`config.mk`:
```
export PLATFORM = asap7
export DESIGN_NAME = prog_mem_reader
export DESIGN_NICKNAME = d
export VERILOG_FILES = /design/src/rtl/prog_mem_reader.sv
export SDC_FILE = /design/constraint.sdc
export NUM_CORES = 1
export LEC_CHECK = 0
export ABC_AREA = 0
export CAP_MARGIN = 30
export CELL_PAD_IN_SITES_DETAIL_PLACEMENT = 1
export CELL_PAD_IN_SITES_GLOBAL_PLACEMENT = 2
export CORE_MARGIN = 1
export CORE_UTILIZATION = 40
export CORNER = WC
export CTS_BUF_LIST = BUFx2_ASAP7_75t_R
export CTS_CLUSTER_DIAMETER = 50
export DETAILED_ROUTE_END_ITERATION = 6
export DONT_BUFFER_PORTS = 1
export PLACE_DENSITY = 0.84
export SKIP_CTS_REPAIR_TIMING = 1
export SYNTH_ARGS = -nofsm -noshare
export SYNTH_HDL_FRONTEND = slang
export SYNTH_SLANG_ARGS = --single-unit
```
`constraint.sdc`:
```
# times in ps, capacitances in fF
create_clock -name i_clock -period 1042 [get_ports i_clock]
set_clock_uncertainty 15 [all_clocks]
set_input_delay 208.4 -clock i_clock [delete_from_list [all_inputs] [get_ports i_clock]]
set_output_delay 208.4 -clock i_clock [all_outputs]
set_load 1 [all_outputs]
```
`src/rtl/prog_mem_reader.sv`:
```
// Program-memory read-back engine: walks the program memory from address 0 and
// streams every word MSB-first as bytes on a valid/ready interface.
module prog_mem_reader #(
   parameter int NB_ADDR   = 5,
   parameter int NB_DATA   = 32,
   parameter int NB_BYTE   = 8,
   parameter int MEM_DEPTH = 32
) (
   input  logic               i_clock,
   input  logic               i_reset,
   input  logic               i_start,
   output logic               o_mem_rd_enb,
   output logic [NB_ADDR-1:0] o_mem_rd_addr,
   input  logic [NB_DATA-1:0] i_mem_rd_data,
   output logic [NB_BYTE-1:0] o_tx_data,
   output logic               o_tx_valid,
   input  logic               i_tx_ready,
   output logic               o_busy,
   output logic               o_done,
   output logic [NB_ADDR:0]   o_word_count
);

   // state     | meaning
   // ST_IDLE   | waiting for i_start
   // ST_READ   | read strobe for current address
   // ST_WAIT   | synchronous RAM latency, word captured at end of cycle
   // ST_SEND   | bytes offered to TX, MSB first
   // ST_NEXT   | stop on terminator / last address, else advance
   // ST_DONE   | one-cycle completion pulse

   localparam int NBYTES = NB_DATA / NB_BYTE;
   localparam int NB_SEL = (NBYTES > 1) ? $clog2(NBYTES) : 1;
   localparam logic [NB_SEL-1:0]  FIRST_SEL = NB_SEL'(NBYTES - 1);
   localparam logic [NB_ADDR-1:0] LAST_ADDR = NB_ADDR'(MEM_DEPTH - 1);

   typedef enum logic [2:0] {
      ST_IDLE,
      ST_READ,
      ST_WAIT,
      ST_SEND,
      ST_NEXT,
      ST_DONE
   } state_t;

   state_t             state;
   state_t             state_next;
   logic [NB_ADDR-1:0] addr;
   logic [NB_SEL-1:0]  byte_sel;
   logic [NB_DATA-1:0] word;
   logic [NB_ADDR:0]   word_count;
   logic               tx_fire;
   logic               last_byte;
   logic               stop;

   // byte_sel counts down to 0, so it is directly the byte lane to send
   assign tx_fire       = (state == ST_SEND) && i_tx_ready;
   assign last_byte     = (byte_sel == '0);
   assign stop          = (word == '0) || (addr == LAST_ADDR);
   assign o_tx_data     = NB_BYTE'(word >> (byte_sel * NB_BYTE));
   assign o_mem_rd_addr = addr;
   assign o_busy        = (state != ST_IDLE);
   assign o_word_count  = word_count;

   always_ff @(posedge i_clock or negedge i_reset) begin
      if (!i_reset) begin
         state <= ST_IDLE;
      end else begin
         state <= state_next;
      end
   end

   always_comb begin
      state_next   = state;
      o_mem_rd_enb = 1'b0;
      o_tx_valid   = 1'b0;
      o_done       = 1'b0;
      case (state)
         ST_IDLE: begin
            if (i_start) state_next = ST_READ;
         end
         ST_READ: begin
            o_mem_rd_enb = 1'b1;
            state_next   = ST_WAIT;
         end
         ST_WAIT: begin
            state_next = ST_SEND;
         end
         ST_SEND: begin
            o_tx_valid = 1'b1;
            if (i_tx_ready && last_byte) state_next = ST_NEXT;
         end
         ST_NEXT: begin
            state_next = stop ? ST_DONE : ST_READ;
         end
         ST_DONE: begin
            o_done     = 1'b1;
            state_next = ST_IDLE;
         end
         default: begin
            state_next = ST_IDLE;
         end
      endcase
   end

   always_ff @(posedge i_clock or negedge i_reset) begin
      if (!i_reset) begin
         addr       <= '0;
         byte_sel   <= '0;
         word       <= '0;
         word_count <= '0;
      end else begin
         if ((state == ST_IDLE) && i_start) begin
            addr       <= '0;
            byte_sel   <= FIRST_SEL;
            word_count <= '0;
         end
         if (state == ST_WAIT) begin
            word     <= i_mem_rd_data;
            byte_sel <= FIRST_SEL;
         end
         if (tx_fire) begin
            if (last_byte) begin
               word_count <= word_count + 1'b1;
            end else begin
               byte_sel <= byte_sel - 1'b1;
            end
         end
         if ((state == ST_NEXT) && !stop) begin
            addr <= addr + 1'b1;
         end
      end
   end

endmodule

```
Yosys cells after proc, flatten, opt, wreduce, memory -nomap -nowiden
Cells that the tools add are included.
{"block": "op_classes", "n_eq_ne": 8, "n_mux": 16, "reduce_logical": 12, "n_addsub": 3, "shifts": 1}
{"operator": "zero test 32 bit", "count": 1}
{"operator": ">> shifter 32 x 5 -> 8 bit", "count": 1}
{"operator": "2-to-1 mux 6 bit", "count": 3}
{"operator": "case mux 3 bit (5 select lines)", "count": 1}
{"operator": "2-to-1 mux 5 bit", "count": 2}
{"operator": "2-to-1 mux 3 bit", "count": 3}
{"operator": "2-to-1 mux 2 bit", "count": 4}
{"operator": "adder 6 x 1 -> 6 bit, second input constant", "count": 1}
{"operator": "== test 3 x 2 -> 1 bit, second input constant", "count": 2}
{"operator": "== test 3 bit, second input constant", "count": 2}
{"operator": "adder 5 x 1 -> 5 bit, second input constant", "count": 1}
{"operator": "== test 5 bit, second input constant", "count": 1}
{"operator": "logical AND 1 bit", "count": 4}
{"operator": "== test 3 x 1 -> 1 bit, second input constant", "count": 1}
{"operator": "zero test 3 bit", "count": 1}
{"operator": "2-to-1 mux 1 bit", "count": 3}
{"operator": "nonzero test 3 bit", "count": 1}
{"operator": "zero test 2 bit", "count": 1}
{"operator": "!= test 2 x 1 -> 1 bit, second input constant", "count": 1}
{"operator": "!= test 2 bit, second input constant", "count": 1}
{"operator": "AND reduction 2 bit", "count": 1}
{"operator": "nonzero test 2 bit", "count": 1}
{"operator": "subtractor 2 x 1 -> 2 bit, second input constant", "count": 1}
{"operator": "zero test 1 bit", "count": 1}
{"operator": "logical OR 1 bit", "count": 1}
{"block": "word_totals", "ff_bits": 48, "word_cells": 45, "out_inout_bits": 23}

Longest topological paths before layout
Gate-level depths: netlist of run 1.
{"block": "logic_depth", "ltp_word": 6, "depth_mapped": 6}

Worst setup path after synthesis of run 1
No wires, ideal clock.
{"block": "synth_path", "path_kind": "input -> register", "startpoint": "input port i_tx_ready", "endpoint": "register word_count[5] (netlist: o_word_count[5])", "cell_stages": 5, "arrival_time_ps": 489.6, "n_path_buf": 0, "setup_time_ps": 12.0, "setup_slack_ps": 525.5, "path_cell_list": "NAND3x1 > OR4x1 > OR5x1 > OA211x2 > AO21x2"}
{"block": "synth_between", "elab_chain_cells": 2}
{"item": "start, declared", "line": "17", "source": "input logic i_tx_ready,"}
{"item": "logical AND 1 bit", "line": "56", "source": "assign tx_fire = (state == ST_SEND) && i_tx_ready;"}
{"item": "2-to-1 mux 6 bit", "line": "121", "source": "if (tx_fire) begin"}
{"item": "end signal, assigned", "line": "123", "source": "word_count <= word_count + 1'b1;"}
{"item": "end, declared", "line": "50", "source": "logic [NB_ADDR:0] word_count;"}
No other way between the ends.
A chain may end at the register's enable or synchronous reset.

Final worst setup path of run 1
{"block": "layout_path", "startpoint": "register byte_sel[1]", "endpoint": "output port o_tx_data[0]"}
{"block": "layout_between", "elab_chain_cells": 1}
{"item": "start, declared", "line": "48", "source": "logic [NB_SEL-1:0] byte_sel;"}
{"item": "start signal, assigned", "line": "125", "source": "byte_sel <= byte_sel - 1'b1;"}
{"item": ">> shifter 32 x 5 -> 8 bit", "line": "59", "source": "assign o_tx_data = NB_BYTE'(word >> (byte_sel * NB_BYTE));"}
{"item": "end, declared", "line": "15", "source": "output logic [NB_BYTE-1:0] o_tx_data,"}
No other way between the ends.

==> results_dict.tcl, run 1 <==
set metrics [dict create \
    antenna_violating_nets_post_route 0 \
    port_buffers 0 \
    grtUsageTotal 0.0725 \
    grt_pass1_wl_mm 1.25 \
    required_ps 819 \
    fin_util 0.454 \
    dpl.hpwl_um 597 \
    cts-root-buf "BUFx2" \
    rsz0062_at_grt "false" \
    areaGrowthSynthToFinish_pct 10.2 \
    syn_area_per_cell_um2 0.137 \
    core-area_um2 90.8 \
    drt-initial-drc-count 86 \
    critPathMaxFanout 20 \
    m4_wirelength_um 75 \
    cp-start-kind "flip-flop" \
    synth_top_area_frac 0.486 \
    synth_seq_cells 48 \
    route.detailed.drc 0 \
    fmax_mhz 1490 \
    min_path_type "in2async" \
    synth_fa_ha_area_frac 0 \
    wl_per_cell_um 2.05 \
    peakVddDrop_uv 1140 \
    grt_pass1_vias 2487 \
    synth_comb_area_leader "simple AND/OR/NAND/NOR gates" \
    viasPerCell 6.66 \
    synthCells 273 \
    cp-end-kind "primary output" \
    drv_slew 0 \
    total_power_uw 190 \
    synth_compound_area_frac 0.202 \
    r2r_slack_ps 475 \
    yosys.area_share.xor_xnor 0 \
    status "complete, no violations" \
    totalWireLength_um 795 \
    final_nets 352 \
    cts_made_buffers 5 \
    max-cap-violations 0 \
    r2r_cells 6 \
    wl_m3_um 355 \
    die_y_um 11.7 \
    firstDrtPassIters 3 \
    clock_path_buffers 2 \
    clkTransAtPathRegs_ps 65 \
    io_pins 59 \
    fin_setup_tns_ps 0 \
    clock_sinks 48 \
    wl_m2_um 319 \
    grt_overflow 0 \
    initial_core_util 0.412 \
    rr_startpoint "byte_sel[1]$_DFF_PN0_" \
    r2r_end "o_word_count[5]$_DFF_PN0_" \
    grt_max_degree 55 \
    rows 35 \
    antenna-diode-count 0 \
    cts_tree "done" \
    yosys-top-cells-area "DFFASRHQNx1 (49%), AO21x1 (12%), NOR2x1 (5.8%)" \
    fillers 601 \
    critPathKind "reg2out" \
    layout-drive-gt1-share 0.177 \
    critPathArrivalTime_ps 446 \
    tightestPinTransition_ps 244 \
    slew_headroom 0.236 \
    setup_viol 0 \
    yosys.cell_types.count 22 \
    yosysTopAreaCell "DFFASRHQNx1" \
    synth-simple-area-share 0.247 \
    finalCritPeriodShare 0.643 \
    synth_area_um2 37.4 \
    powerDensity_nw_per_um2 4610 \
    gp_congestion 0.540 \
    min_period_ps 670 \
    ys_warn_count 1 \
    clock_latency_ps 86 \
    die_area_um2 136 \
    p_leak_uw 0.357 \
    final-hold-violation-count 0 \
    die_w_um 11.7 \
    htreeDepth 2 \
    num_vias 2578 \
    seq_area_frac_synth 0.486 \
    worstSetupStartpoint "byte_sel[1]$_DFF_PN0_" \
]
==> state kept, by name, summed over array words and instances, names as in the netlist <==
signal	count
o_mem_rd_addr	5
state	3
byte_sel	2
o_word_count	6
word	32
==> synth_stat cells <==
| cell | n |
|---|---|
| INVx1 | 31 |
| OA21x2 | 6 |
| AO32x1 | 1 |
| AND3x1 | 12 |
| AO21x2 | 1 |
| NAND2x1 | 17 |
| OA211x2 | 12 |
| BUFx2 | 12 |
| OR3x1 | 4 |
| OR5x1 | 1 |
| OR4x1 | 5 |
| NOR2x1 | 25 |
| OR2x2 | 11 |
| NAND3x1 | 1 |
| AND2x2 | 16 |
| OAI21x1 | 7 |
| BUFx6f | 1 |
| OAI22x1 | 1 |
| AO21x1 | 50 |
| AND4x1 | 10 |
| DFFASRHQNx1 | 48 |
| TIEHIx1 | 1 |
==> metal layers <==
metal | part of all wire | global-route usage | vias up
M1 | - | - | 954
M2 | 0.40 | 0.163 | 1456
M3 | 0.45 | 0.134 | 124
M4 | 0.094 | 0.0304 | 42
M5 | 0.057 | 0.0300 | 2
M6 | 0 | 0 | 0
M7 | 0 | 0 | -
==> worst max path at each step <==
stage / end / slack [ps] / cells after the start
floorplan: o_word_count[5]$_DFF_PN0_ / 525 / 5
global placement: o_tx_data[1] / 483 / 3
detailed placement: o_tx_data[0] / 475 / 4
CTS: o_tx_data[0] / 366 / 4
global route: o_tx_data[4] / 346 / 4
finish: o_tx_data[0] / 372 / 4
==> worst max-delay path: stages (launching register included) <==
cell	delay [ps]
DFFASRHQNx1	142
BUFx2	96
NAND2x1	24
OA211x2	57
AO21x1	41
==> logic make-up after synthesis <==
| group | after synthesis |
|---|---|
| and+or+nand+nor | 102 |
| AOI/OAI and AO/OA | 78 |
| DFF | 48 |
| buffers and inverters | 44 |
| other | 1 |
==> layout by cell type (no fill, tap or decap) <==
| cell type | netlist | layout |
|---|---|---|
| AND3x1 | 12 | 12 |
| AO32x1 | 1 | 1 |
| OAI22x1 | 1 | 1 |
| DFFASRHQNx1 | 48 | 48 |
| TIEHIx1 | 1 | 48 |
| BUFx3 | 0 | 1 |
| AO21x2 | 1 | 1 |
| NAND2x1 | 17 | 17 |
| AO21x1 | 50 | 50 |
| OA211x2 | 12 | 12 |
| OR4x1 | 5 | 5 |
| AND4x1 | 10 | 10 |
| INVx2 | 0 | 1 |
| OR5x1 | 1 | 1 |
| AND2x2 | 16 | 16 |
| BUFx2 | 12 | 7 |
| INVx1 | 31 | 31 |
| NOR2x1 | 25 | 25 |
| OR2x2 | 11 | 11 |
| OAI21x1 | 7 | 7 |
| OA21x2 | 6 | 6 |
| INVx3 | 0 | 1 |
| NAND3x1 | 1 | 1 |
| OR3x1 | 4 | 4 |
==> through the flow <==
step / cell area [um2] / hold slack (ps) / cells / setup WS [ps]
after floorplan: 39.5 / 69.3 / 320 / 525
after global placement: 40.7 / 73.2 / 379 / 483
after detailed placement: 40.7 / 74.2 / 379 / 475
after CTS: 41.2 / 59.2 / 387 / 366
after global routing: 41.2 / 53.5 / 387 / 346
final: 41.2 / 63.2 / 387 / 372
==> area by class of cell <==
class	count	area, um2	area share
sequential	48	18.2	0.441
multi-input combinational	180	16.8	0.408
tie	48	2.10	0.0509
tap	70	2.04	0.0495
inverter	31	1.36	0.0329
clock buffer	6	0.437	0.0106
timing repair buffer	2	0.160	0.00389
clock inverter	2	0.131	0.00318
==> power breakdown <==
part	switching [uW]	total [uW]	internal, uW
logic	41.1	86.4	45.1
clock network	13.4	18.6	5.16
registers	20.7	85.1	64.2
total	75.2	190	115
Note: power is estimated with default switching activity, not from simulation.
==> inputs of run 2 (changes only) <==
- ABC_AREA: 0 -> 1
- CORE_UTILIZATION: 40 -> 38
- PLACE_DENSITY: 0.84 -> 0.83
- clock period: 1042 -> 560 ps (I/O delays scaled with it)
==> results_dict.tcl, run 2 <==
set metrics [dict create \
    status "complete, no violations" \
    gp_congestion 0.541 \
    grt_overflow 0 \
    comb_power_share 0.506 \
    slowest_delay_ps 108 \
    ys.flop_type "DFFASRHQNx1" \
    fin_setup_tns_ps 0 \
    tightestPinTransition_ps 189 \
    yosysTopAreaCell "DFFASRHQNx1" \
    min_path_type "in2reg" \
    initial_core_util 0.387 \
    place_area_um2 44.1 \
    p_sw_uw 180 \
    critPathMaxFanout 16 \
    antenna_violating_nets_post_route 0 \
    p_leak_uw 0.390 \
    grtUsageTotal 0.0649 \
    cts_tree "done" \
    synth_top_area_frac 0.444 \
    crit_path_end "o_tx_data[5]" \
    final_nets 407 \
    r2r_end "word[25]$_DFFE_PN0P_" \
    rr_startpoint "state[2]$_DFFE_PN0P_" \
    cts_made_buffers 5 \
    powerDensity_nw_per_um2 8630 \
    peakVddDrop_uv 2260 \
    route.detailed.drc 0 \
    totalWireLength_um 810 \
    die_y_um 12.4 \
    post-synth-top-count-cell "NAND2x1" \
    internal_power_uw 223 \
    path_buf_inv 2 \
    cp-start-kind "flip-flop" \
    drt-initial-drc-count 25 \
    htreeDepth 2 \
    clock_sinks 48 \
    final_area_um2 46.7 \
    layout-drive-gt1-share 0.164 \
    rsz0062_at_grt "false" \
    num_vias 2689 \
    p_sw_frac 0.446 \
    dpl.hpwl_um 619 \
    rows 38 \
    io_pins 59 \
    cts-root-buf "BUFx2" \
    synth_area_um2 41.0 \
    critPathTopFamily "flip-flops" \
    die_w_um 12.4 \
    pwr-share-seq 0.409 \
    required_ps 433 \
    max-cap-violations 0 \
    viasPerCell 6.00 \
    cp.depth 4 \
    seq_area_frac_synth 0.444 \
    worstSetupStartpoint "byte_sel[0]$_DFF_PN0_" \
    wl_per_cell_um 1.81 \
    async_flop_share 1.00 \
    clkPwrFrac 0.085 \
    largest_register_ffs 32 \
    synthCells 307 \
    grt_pass1_wl_mm 1.26 \
    areaGrowthSynthToFinish_pct 13.9 \
    cp-end-kind "primary output" \
    min_period_ps 502 \
    layout_commonest_cell "NAND2x1" \
    drv_slew 0 \
    fmax_mhz 1990 \
    synth_seq_cells 48 \
    r2r_cells 5 \
    critPathKind "reg2out" \
    grt_pass1_vias 2594 \
    yosys-top-cells-area "DFFASRHQNx1 (44%), NAND2x1 (12%), NOR2x1 (11%)" \
    finalCritPeriodShare 0.896 \
    r2r_slack_ps 117 \
    cp_slowest_cell "DFFASRHQNx1" \
    final-hold-violation-count 0 \
    setup_viol 0 \
    path_cells "INVx1 -> BUFx2 -> NAND2x1 -> AO32x1" \
    top_register "word" \
    clock_path_buffers 2 \
    clock_latency_ps 85 \
    critPathArrivalTime_ps 375 \
    core-area_um2 106 \
    die_area_um2 153 \
    slew_headroom 0.408 \
    firstDrtPassIters 2 \
    synth.top_cells.by_count "NAND2x1 (56), NOR2x1 (53), DFFASRHQNx1 (48), AO21x1 (39), INVx1 (21)" \
    yosys.cell_types.count 23 \
    antenna-diode-count 0 \
    port_buffers 0 \
    syn_area_per_cell_um2 0.134 \
    ys_warn_count 1 \
    mostFrequentLayoutCells "NAND2x1 (56), NOR2x1 (53), DFFASRHQNx1 (48), TIEHIx1 (48), AO21x1 (39)" \
    clkTransAtPathRegs_ps 65 \
    grt_max_degree 49 \
]
[run 2: changes by cell type after synthesis, moves of 8 or more]
cell     before  now
NAND2x1      17   56
NOR2x1       25   53
OA211x2      12    0
AO21x1       50   39
AOI21x1       0   11
OR2x2        11    0
AND4x1       10    0
INVx1        31   21
BUFx2        12   20
[run 2: cell type report]
| type | count | area, um2 |
|---|---|---|
| repair buffers | 32 | 2.52 |
| well taps | 76 | 2.22 |
| clock buffers | 6 | 0.437 |
| fillers | 711 | 59.1 |
| inverters | 26 | 1.25 |
| flip-flops and latches | 48 | 18.2 |
| clock inverters | 2 | 0.131 |
| tie cells | 48 | 2.10 |
| multi-input cells | 210 | 19.8 |
[run 2: cells by family (layout without fill, tap and decap cells)]
| family | count (synthesis) | in the layout | synth area share |
|---|---|---|---|
| flip-flops | 48 | 48 | 0.444 |
| XOR/XNOR | 2 | 2 | 0.00782 |
| AND/OR/NAND/NOR | 138 | 138 | 0.303 |
| buffers and inverters | 48 | 66 | 0.0715 |
| AO/OA/AOI/OAI | 70 | 70 | 0.173 |
| other | 1 | 48 | 0.00107 |
[run 2: through the flow]
stage / power, uW / setup slack, ps / cells / hold slack [ps] / utilization
floorplan: 357 / 103 / 354 / 68.8 / -
global placement: 366 / 122 / 414 / 71.0 / 0.417
global route: 424 / 35.6 / 448 / 0.115 / 0.441
CTS: 403 / 5.34 / 422 / -37.3 / 0.422
finish: 403 / 58.1 / 448 / 6.18 / 0.441
detailed placement: 369 / 114 / 414 / 71.0 / 0.417
[run 2: layer usage]
| layer | GRT usage | wire (um) | up-vias |
|---|---|---|---|
| M7 | 0 | 0 | - |
| M6 | 0 | 0 | 0 |
| M5 | 0.0185 | 38 | 0 |
| M4 | 0.0321 | 81 | 35 |
| M3 | 0.139 | 404 | 114 |
| M2 | 0.127 | 285 | 1482 |
| M1 | - | - | 1058 |
[run 2: worst min path at each step]
stage                 startpoint                           end  slack [ps]  cells after the start
5_1_grt        i_mem_rd_data[17]          word[17]$_DFFE_PN0P_         0.1                      1
2_1_floorplan            i_reset         byte_sel[0]$_DFF_PN0_          69                      0
3_3_place_gp             i_reset  o_mem_rd_addr[1]$_DFFE_PN0P_          71                      0
6_report       i_mem_rd_data[17]          word[17]$_DFFE_PN0P_           6                      1
3_5_place_dp             i_reset  o_mem_rd_addr[1]$_DFFE_PN0P_          71                      0
4_1_cts                  i_reset     o_word_count[5]$_DFF_PN0_         -37                      0
[run 2: power by group through the flow]
stage / sequential [uW] / clock [uW] / combinational, uW
2_1_floorplan: 160 / 0 / 197
3_3_place_gp: 168 / 0 / 199
3_5_place_dp: 168 / 0 / 202
4_1_cts: 166 / 35.5 / 202
5_1_grt: 169 / 37.7 / 218
6_report: 165 / 34.4 / 204
==> inputs of run 3 (changes only) <==
- CELL_PAD_IN_SITES_DETAIL_PLACEMENT: 1 -> unset
- CELL_PAD_IN_SITES_GLOBAL_PLACEMENT: 2 -> unset
- CORE_UTILIZATION: 38 -> 40
- PLACE_DENSITY: 0.83 -> 0.63
==> results_dict.tcl, run 3 (same netlist as run 2, synthesis figures left out) <==
set metrics [dict create \
    final_area_um2 47.1 \
    firstDrtPassIters 3 \
    route.detailed.drc 0 \
    wl_m2_um 283 \
    final-hold-violation-count 0 \
    wl_m3_um 386 \
    cts_made_buffers 5 \
    total_power_uw 402 \
    finalCritPeriodShare 0.906 \
    rows 37 \
    setup_viol 0 \
    antenna_violating_nets_post_route 0 \
    status "complete, no violations" \
    required_ps 433 \
    layout_commonest_cell "NAND2x1" \
    clkTransAtPathRegs_ps 68 \
    critPathArrivalTime_ps 380 \
    r2r_slack_ps 129 \
    gp_congestion 0.513 \
    grt_pass1_vias 2431 \
    top_register "word" \
    fin_cells 452 \
    viasPerCell 6.01 \
    layout-drive-gt1-share 0.177 \
    die_y_um 12.1 \
    grtUsageTotal 0.0656 \
    fillers 548 \
    grt_max_degree 53 \
    cp-end-kind "primary output" \
    clock_latency_ps 86 \
    largest_register_ffs 32 \
    p_leak_uw 0.395 \
    rr_startpoint "byte_sel[0]$_DFF_PN0_" \
    top_layer "M5" \
    final_nets 413 \
    die_area_um2 147 \
    critPathMaxFanout 16 \
    clock_sinks 48 \
    core-area_um2 101 \
    cts-root-buf "BUFx2" \
    worstSetupStartpoint "byte_sel[0]$_DFF_PN0_" \
    hold_slack_ps 25.4 \
    grt_overflow 0 \
    htreeDepth 2 \
    fin_setup_tns_ps 0 \
    antenna-diode-count 0 \
    slew_headroom 0.584 \
    tightestPinTransition_ps 133 \
    clkPwrFrac 0.087 \
    multiInputGateArea_um2 19.8 \
    peakVddDrop_uv 2690 \
    drt-initial-drc-count 76 \
    fmax_mhz 1970 \
    r2r_end "o_word_count[5]$_DFF_PN0_" \
    p_sw_uw 179 \
    cp-start-kind "flip-flop" \
    placedCellCount 410 \
    comb_power_share 0.503 \
    r2r_cells 6 \
    cts_tree "done" \
    num_vias 2716 \
    pwr-share-seq 0.410 \
    min_path_type "in2async" \
    initial_core_util 0.406 \
    internal_power_uw 222 \
    seq_area_um2 18.2 \
    drv_slew 0 \
    mostFrequentLayoutCells "NAND2x1 (56), NOR2x1 (53), DFFASRHQNx1 (48), TIEHIx1 (48), BUFx2 (41)" \
    areaGrowthSynthToFinish_pct 14.8 \
    min_period_ps 507 \
    crit_path_end "o_tx_data[4]" \
    rsz0062_at_grt "false" \
    p_sw_frac 0.447 \
    die_w_um 12.1 \
    wl_per_cell_um 1.70 \
    dpl.hpwl_um 584 \
    max-cap-violations 0 \
    clock_path_buffers 2 \
    totalWireLength_um 769 \
    grt_pass1_wl_mm 1.22 \
    port_buffers 0 \
    place_area_um2 43.9 \
    io_pins 59 \
    critPathKind "reg2out" \
    m4_wirelength_um 74 \
    powerDensity_nw_per_um2 8540 \
]
[run 3: cell types whose count changed in the layout (fill, tap and decap cells not counted)]
cell	delta
BUFx2	+6
INVx4	+1
INVx3	-1
[run 3: how the worst min path moves through the flow]
stage | from | to | slack, ps | depth (start not counted)
2_1_floorplan | i_reset | byte_sel[0]$_DFF_PN0_ | 69 | 0
3_3_place_gp | i_reset | o_word_count[5]$_DFF_PN0_ | 70 | 0
3_5_place_dp | i_reset | o_word_count[5]$_DFF_PN0_ | 70 | 0
4_1_cts | i_reset | o_word_count[5]$_DFF_PN0_ | -41 | 0
5_1_grt | i_mem_rd_data[3] | word[3]$_DFFE_PN0P_ | 18 | 2
6_report | i_reset | o_word_count[5]$_DFF_PN0_ | 25 | 2
[run 3: final cells by class]
class	count	share of cell area
clock buffers	6	0.00929
clock inverters	2	0.00310
inverters	26	0.0266
multi-input cells	210	0.421
flip-flops and latches	48	0.386
well taps	74	0.0458
tie cells	48	0.0446
repair buffers	38	0.0629
[run 3: power groups by stage]
stage	Combinational, uW	Sequential (uW)	Clock [uW]
floorplan	197	160	0
CTS	199	166	36.3
finish	202	165	35.1
detailed placement	198	168	0
global placement	196	168	0
global route	214	168	38.5
[run 3: layer usage]
| layer | track usage | vias up |
|---|---|---|
| M1 | - | 1070 |
| M2 | 0.136 | 1467 |
| M3 | 0.133 | 147 |
| M4 | 0.0317 | 32 |
| M5 | 0.0211 | 0 |
| M6 | 0 | 0 |
| M7 | 0 | - |
[run 3: through the flow]
step,util,worst slack [ps]
floorplan,-,103
CTS,0.441,4.84
detailed placement,0.435,116
global placement,0.435,123
global route,0.467,33.6
finish,0.467,52.8
[run 3: worst max-delay path, cell delays in order (launching register included)]
cell	delay, ps
DFFASRHQNx1	108
INVx1	20
BUFx2	79
NAND2x1	27
AO32x1	55
